<file path="src/rtl/seq_det_pkg.sv">
// Shared constants and helpers for the programmable serial sequence detector.
package seq_det_pkg;

  // Default maximum pattern length and match counter width.
  localparam int PAT_W_DEF = 5;
  localparam int CNT_W_DEF = 8;

  // Preset for the classic framing marker, first-received bit at the MSB.
  localparam logic [4:0] PAT_00101 = 5'b00101;

  // Clamp a requested pattern length to the physical history depth.
  function automatic int min_len(input int len, input int pat_w);
    return (len > pat_w) ? pat_w : len;
  endfunction

endpackage

</file>
<file path="src/rtl/seq_det_hist.sv">
// History shift register, fill counter and masked compare.
// Produces match_next: the value the registered out pulse takes on the next edge.
module seq_det_hist
  import seq_det_pkg::*;
#(
  parameter int PAT_W = PAT_W_DEF,
  parameter int LEN_W = $clog2(PAT_W + 1)
) (
  input  logic             clk,
  input  logic             reset_n,
  input  logic             in,
  input  logic             in_valid,
  input  logic             clr,
  input  logic [PAT_W-1:0] pat,
  input  logic [LEN_W-1:0] len,
  input  logic             ovl,
  output logic             match_next
);

  logic [PAT_W-1:0] hist;
  logic [LEN_W-1:0] fill;
  logic [PAT_W-1:0] hist_shift;
  logic [LEN_W-1:0] fill_inc;
  logic [PAT_W-1:0] mask;

  // Post-shift history, saturating fill, compare mask and match decision.
  // A clr cycle (configuration load) discards any bit offered in that cycle.
  always_comb begin
    hist_shift = (hist << 1) | PAT_W'(in);
    fill_inc   = (fill == LEN_W'(PAT_W)) ? fill : fill + LEN_W'(1);
    mask       = '0;
    for (int i = 0; i < PAT_W; i++) begin
      mask[i] = (i < int'(len));
    end
    match_next = in_valid && !clr && (len != '0) && (fill_inc >= len) &&
                 (((hist_shift ^ pat) & mask) == '0);
  end

  // Shift in valid bits; a non-overlapping match restarts the fill count.
  always_ff @(posedge clk or negedge reset_n) begin
    if (!reset_n) begin
      hist <= '0;
      fill <= '0;
    end else if (clr) begin
      hist <= '0;
      fill <= '0;
    end else if (in_valid) begin
      hist <= hist_shift;
      fill <= (match_next && !ovl) ? '0 : fill_inc;
    end
  end

endmodule

</file>
<file path="src/rtl/seq_det_prog.sv">
// Runtime-programmable serial sequence detector (top level).
// Optional feature: define SEQ_DET_CNT_EN to build the saturating match_cnt
// output; without it cnt_clr is accepted and ignored.
// Stream handshake: in is consumed on every rising edge where in_valid is high
// and cfg_load is low; there is no backpressure, the stream is never stalled.
module seq_det_prog
  import seq_det_pkg::*;
#(
  parameter int PAT_W = PAT_W_DEF,
  parameter int CNT_W = CNT_W_DEF,
  parameter int LEN_W = $clog2(PAT_W + 1)
) (
  input  logic             clk,
  input  logic             reset_n,
  input  logic             in,
  input  logic             in_valid,
  input  logic             cfg_load,
  input  logic [PAT_W-1:0] cfg_pattern,
  input  logic [LEN_W-1:0] cfg_len,
  input  logic             cfg_overlap,
  input  logic             cnt_clr,
`ifdef SEQ_DET_CNT_EN
  output logic [CNT_W-1:0] match_cnt,
`endif
  output logic             out
);

  logic [PAT_W-1:0] pat;
  logic [LEN_W-1:0] len;
  logic             ovl;
  logic             match_next;

  // Latch configuration; len = 0 after reset keeps the detector idle.
  always_ff @(posedge clk or negedge reset_n) begin
    if (!reset_n) begin
      pat <= '0;
      len <= '0;
      ovl <= 1'b1;
    end else if (cfg_load) begin
      pat <= cfg_pattern;
      len <= LEN_W'(min_len(int'(cfg_len), PAT_W));
      ovl <= cfg_overlap;
    end
  end

  seq_det_hist #(
    .PAT_W (PAT_W),
    .LEN_W (LEN_W)
  ) u_hist (
    .clk        (clk),
    .reset_n    (reset_n),
    .in         (in),
    .in_valid   (in_valid),
    .clr        (cfg_load),
    .pat        (pat),
    .len        (len),
    .ovl        (ovl),
    .match_next (match_next)
  );

  // Registered one-cycle match pulse, cleared by a configuration load.
  always_ff @(posedge clk or negedge reset_n) begin
    if (!reset_n) begin
      out <= 1'b0;
    end else if (cfg_load) begin
      out <= 1'b0;
    end else begin
      out <= match_next;
    end
  end

`ifdef SEQ_DET_CNT_EN
  // Saturating match counter; a clear beats a simultaneous match.
  always_ff @(posedge clk or negedge reset_n) begin
    if (!reset_n) begin
      match_cnt <= '0;
    end else if (cnt_clr) begin
      match_cnt <= '0;
    end else if (match_next && (match_cnt != '1)) begin
      match_cnt <= match_cnt + CNT_W'(1);
    end
  end
`else
  // Counter not built: cnt_clr is intentionally left without effect.
  logic [CNT_W:0] unused_cnt;
  assign unused_cnt = {(CNT_W + 1){cnt_clr}};
`endif

endmodule

</file>
<file path="config.mk">
export PLATFORM = asap7
export DESIGN_NAME = seq_det_prog
export DESIGN_NICKNAME = d
export VERILOG_FILES = /design/src/rtl/seq_det_pkg.sv /design/src/rtl/seq_det_hist.sv /design/src/rtl/seq_det_prog.sv
export SDC_FILE = /design/constraint.sdc
export NUM_CORES = 1
export LEC_CHECK = 0
export ABC_AREA = 0
export ABC_CLOCK_PERIOD_IN_PS = 375
export BUFFER_PORTS_ARGS = -buffer_cell BUFx2_ASAP7_75t_R
export CAP_MARGIN = 20
export CELL_PAD_IN_SITES_DETAIL_PLACEMENT = 1
export CELL_PAD_IN_SITES_GLOBAL_PLACEMENT = 1
export CORE_UTILIZATION = 48
export CORNER = BC
export DETAILED_ROUTE_END_ITERATION = 12
export PLACE_DENSITY = 0.82
export SKIP_LAST_GASP = 1
export SYNTH_ARGS = -nofsm -noshare
export SYNTH_HDL_FRONTEND = slang
export SYNTH_SLANG_ARGS = --single-unit
</file>
<file path="constraint.sdc">
# times in ps, capacitances in fF
create_clock -name clk -period 375 [get_ports clk]
set_input_delay 37.5 -clock clk [delete_from_list [all_inputs] [get_ports clk]]
set_output_delay 37.5 -clock clk [all_outputs]
set_load 0.5 [all_outputs]
</file>
Yosys cells after proc, flatten, opt, wreduce, memory -nomap -nowiden --
Cells that the tools add are included.
Word-level totals: register bits after elaboration 17, bits in latches 0, bits in writable memories 0, bits in read-only memories 0, input port bits 15, output and inout bits 1, word-level logic and storage cells 36, memories kept 0
Cells by class: add/subtract/negate cells 1, multiply operators 0, divide/modulo/power cells 0, magnitude comparators 7, eq/ne operators 1, shift operators 0, multiplexer cells 8, bitwise operators 3, reduce and logical (&&, ||, !) cells 10
Operators by type and width (count):
- $mux 3 | 5
- $mux 4 | 2
- $lt 1x3->1 const A | 2
- $lt 2x3->1 const A | 2
- $and 5x5->5 | 1
- $logic_and 1x1->1 | 5
- $logic_not 5->1 | 1
- $or 5x1->5 | 1
- $xor 5x5->5 | 1
- $add 3x1->3 const B | 1
- $eq 3x3->1 const B | 1
- $ge 3x3->1 | 1
- $gt 3x3->1 const B | 1
- $lt 3x3->1 const A | 1
- $reduce_bool 3->1 | 1
- $logic_not 1->1 | 2
- $reduce_bool 2->1 | 1
- $mux 1 | 1

Longest topological paths before layout --
depth after elaboration 9, mapped depth 6

Modules after synthesis --
From an unflattened synthesis, not the netlist that was laid out.
Unflattened totals: cell total of the unflattened synthesis 108, area, all modules 14.667 um2
By module, submodules not included:
- seq_det_hist | instances 1, cells an instance 64, area an instance 8.238 um2
- seq_det_prog | instances 1, cells an instance 44, area an instance 6.430 um2

Worst setup path after synthesis --
Ideal clock, no wire load.
kind flip-flop to flip-flop, start register u_hist.fill[1], end register u_hist.fill[1], arrival 157.2 ps, required time 369.1 ps, slack 211.9 ps, stages on the path, launching flop included 6, buffers on the path 0, cells stage by stage DFFASRHQNx1 > OR2x2 > XNOR2x2 > AOI21x1 > OR4x1 > OA211x2
Between the ends: word-level cells in the longest chain between the ends 9, elaborated cells on any way between the ends 10, those cells by class add/sub: 1; order compare: 1; eq/ne: 1; mux: 4; reduce/logical: 3
RTL lines:
- start: declaration | RTL line seq_det_hist.sv:21 | logic [LEN_W-1:0] fill;
- start signal: assignment | RTL line seq_det_hist.sv:49 | fill <= (match_next && !ovl) ? '0 : fill_inc;
- $add 3x1->3 / $eq 3x3->1 (equally long branches) | RTL line seq_det_hist.sv:30 | fill_inc = (fill == LEN_W'(PAT_W)) ? fill : fill + LEN_W'(1);
- $mux 3 * | RTL line seq_det_hist.sv:30
- $ge 3x3->1 | RTL line seq_det_hist.sv:35 | match_next = in_valid && !clr && (len != '0) && (fill_inc >= len) &&
- $logic_and 1x1->1 (2 in series) | RTL line seq_det_hist.sv:35
- $logic_and 1x1->1 | RTL line seq_det_hist.sv:49
- $mux 3 * | RTL line seq_det_hist.sv:49
- $mux 3 * | RTL line seq_det_hist.sv:47 | end else if (in_valid) begin
- $mux 3 * | RTL line seq_det_hist.sv:44 | end else if (clr) begin
Every way passes the cells marked *; elsewhere a longest branch is shown, timed or not. The select of a mux whose other input is x is not followed. A chain may end at the register's enable or synchronous reset.

Worst setup path in the final report --
start register len[0], end register u_hist.fill[1]
Between the ends: word-level cells in the longest chain between the ends 8, elaborated cells on any way between the ends 16, those cells by class order compare: 6; mux: 3; bitwise: 1; reduce/logical: 6
RTL lines:
- start: declaration | RTL line seq_det_prog.sv:29 | logic [LEN_W-1:0] len;
- start signal: assignment | RTL line seq_det_prog.sv:41 | len <= LEN_W'(min_len(int'(cfg_len), PAT_W));
- $lt 1x3->1 (tied with other cells) | RTL line seq_det_hist.sv:33 | mask[i] = (i < int'(len));
- $and 5x5->5 / $logic_and 1x1->1 (equally long branches) | RTL line seq_det_hist.sv:36, seq_det_hist.sv:35
- $logic_not 5->1 / $logic_and 1x1->1 (equally long branches) | RTL line seq_det_hist.sv:36, seq_det_hist.sv:35
- $logic_and 1x1->1 * | RTL line seq_det_hist.sv:35
- $logic_and 1x1->1 * | RTL line seq_det_hist.sv:49
- $mux 3 * | RTL line seq_det_hist.sv:49
- $mux 3 * | RTL line seq_det_hist.sv:47
- $mux 3 * | RTL line seq_det_hist.sv:44
Marks and branches as above.

==> run_results.csv <==
group,metric,value,unit
status,status,"completed",
setup_path,path_class,"flop to flop",
placed_design,dp_cells,158,
cells_and_area,register_area,6.444,um^2
cells_and_area,layout_commonest_cell,"BUFx2",
sta,tns,0,ps
sta,finalCritPeriodShare,47.16,%
logic_synthesis,synth_top_area_share,47.32,%
clock_tree,cts_sinks,17,
placed_design,gp_congestion,0.5101,
logic_synthesis,synth_area,13.62,um^2
detailed_routing,drt-initial-drc-count,7,
pwr,total_leakage_power,7.261,nW
cells_and_area,multi_input_area,6.080,um^2
sta,maxSlewViolCount,0,
run,cap_violations,0,
detailed_routing,wl,249,um
pwr,powerDensity,7996,nW/um^2
min_path,hp-class,"input port to async pin",
cells_and_area,fillers,206,
cells_and_area,final_cell_mix,"BUFx2, DFFASRHQNx1, TIEHIx1, INVx1, AO21x1",
clock_tree,h-tree-depth,1,
cells_and_area,fin_util,59.88,%
sta,period_minus_slack,176.8,ps
setup_path,required,404,ps
cells_and_area,drive_gt1_share,31.45,%
setup_path,crit_path_frequent_cell,"OR4x1",
cells_and_area,nets,140,
logic_synthesis,ys_seq_area_share,47.32,%
sta,rsz0062_at_grt,"no",
setup_path,worst-path-buf-inv,0,
clock_tree,cts_resized,0,
logic_synthesis,yosys_warnings,1,
global_route,grt_pass1_wl,413,um
sta,slew_headroom,81.49,%
sta,hold_viol_final,0,
logic_synthesis,ys_ff_latch,17,
setup_path,cp-end-kind,"flop",
sta,setup_viol,0,
logic_synthesis,ys_types,23,
setup_path,cp_slowest_stage_delay,54,ps
clock_tree,numCtsBuffers,3,
setup_path,cpMaxStageDelayCell,"DFFASRHQNx1",
placed_design,hpwl,195,um
placed_design,io_buffers,14,
setup_path,crit_family,"simple AND/OR/NAND/NOR gates",
setup_path,cp-start-kind,"flop",
cells_and_area,finalNonFillerCells,162,
sta,tightest_slew,59.23,ps
cells_and_area,diodes,0,
detailed_routing,ant_nets,0,
detailed_routing,drc,0,
floorplan,num_io_pins,16,
setup_path,cp_cell_sequence,"AND2x2, AOI211x1, OR4x1, OR4x1, OA211x2",
setup_path,path_max_fanout,4,
logic_synthesis,synth_cells,95,
sta,skew,2.138,ps
detailed_routing,firstDrtPassIters,2,
setup_path,reg2reg_slack,198,ps
logic_synthesis,synth_area_leader_cell,"DFFASRHQNx1",
floorplan,die_y,7.326,um
pwr,total_power,0.1300,mW
cells_and_area,syn_to_final_growth,19.38,%
clock_tree,cts_root_buf,"BUFx2",
clock_tree,clk_latency,33,ps
floorplan,rows,19,
detailed_routing,wl_per_cell,1.537,um
floorplan,die_w,7.326,um
floorplan,start_util,50.16,%
clock_tree,cts_hold_buffers,0,
detailed_routing,route.vias.total,900,
sta,hold-worst-slack,8.008,ps
setup_path,cp_data_arrival_time,206,ps
clock_tree,clkTransAtPathRegs,22,ps
floorplan,die_area,53.67,um^2
floorplan,core,27.15,um^2
clock_tree,cts_tree,"built",
global_route,grt_max_degree,18,
logic_synthesis,postSynthAreaPerCell,0.1433,um^2
pwr,max-vdd-ir-drop,3.103,mV
clock_tree,cts_setup_buffers,0,
detailed_routing,via_per_inst,5.556,
global_route,grt_usage,6.505,%
global_route,grt_pass1_vias,916,
sta,fmax,5655,MHz
logic_synthesis,netlist_top_cells_area,"DFFASRHQNx1, AO21x1, XNOR2x2, NOR2x1, OA211x2",
global_route,grt_overflow,0,
clock_tree,clockBufferDepth,2,
[cells in the mapped netlist (all sizes together)]
| cell type | instances |
|---|---|
| TIEHI | 1 |
| AOI22 | 1 |
| AO21 | 13 |
| DFFASRHQN | 17 |
| XNOR2 | 5 |
| NAND2 | 7 |
| OR3 | 1 |
| AOI21 | 1 |
| OR4 | 2 |
| NOR2 | 8 |
| OA211 | 6 |
| BUF | 5 |
| AND2 | 5 |
| AOI211 | 1 |
| AO32 | 1 |
| AND4 | 2 |
| AND3 | 1 |
| OR2 | 1 |
| OA21 | 3 |
| INV | 13 |
| XOR2 | 1 |
[sequential cells by signal, indices dropped and copies added (netlist names)]
name / flops
len: 3
ovl: 1
pat: 5
out: 1
u_hist.hist: 4
u_hist.fill: 3
[metal layers]
metal	up-vias	routed length [um]	global-route usage [%]	share of wire (%)
M6	0	0	0	0
M1	352	-	-	-
M4	13	17	2.415	6.8
M7	-	0	0	0
M5	0	11	3.128	4.4
M3	46	139	14.70	56
M2	489	81	11.41	33
[report_power, final]
group | internal [mW] | switching (mW) | total (mW)
sequential | 0.0550 | 0.00556 | 0.0606
combinational | 0.0181 | 0.0158 | 0.0339
clock | 0.0143 | 0.0213 | 0.0355
total | 0.0874 | 0.0426 | 0.130
[per-stage QoR]
| step | area (um^2) | worst slack, ps |
|---|---|---|
| after global placement | 15.97 | 201.6 |
| after detailed placement | 15.97 | 199.1 |
| after global routing | 16.26 | 192.1 |
| after floorplan | 14.32 | 211.9 |
| final | 16.26 | 198.2 |
| after CTS | 16.26 | 197.0 |
[cells by family (layout without fill, tap and decap cells)]
family / count (synthesis) / count (layout) / share of synthesized area (%)
other cells: 1 / 17 / 0.3212
buf+inv: 18 / 31 / 7.709
simple gates: 27 / 27 / 17.77
xor+xnor: 6 / 6 / 7.066
flops: 17 / 17 / 47.32
compound gates: 26 / 26 / 19.81
[path summary, 6_finish.rpt]
| kind | end | cells past startpoint | startpoint |
|---|---|---|---|
| max in group asynchronous | ovl | 1 | reset_n |
| worst max-delay path | u_hist.fill[1] | 5 | len[0] |
| min in group clk | pat[2] | 2 | cfg_pattern[2] |
| worst min register to register | u_hist.fill[0] | 2 | ovl |
| worst min-delay path | u_hist.hist[2] | 1 | reset_n |
| worst max register to register | u_hist.fill[1] | 5 | len[0] |
[area by class of cell]
cell class / instances / share of cell area, %
flip-flops and latches: 17 / 39.64
multi-input cells: 59 / 37.40
well taps: 38 / 6.816
repair buffers: 14 / 6.278
tie cells: 17 / 4.574
inverters: 13 / 3.498
clock buffers: 4 / 1.794
(Power assumes the default switching activity.)
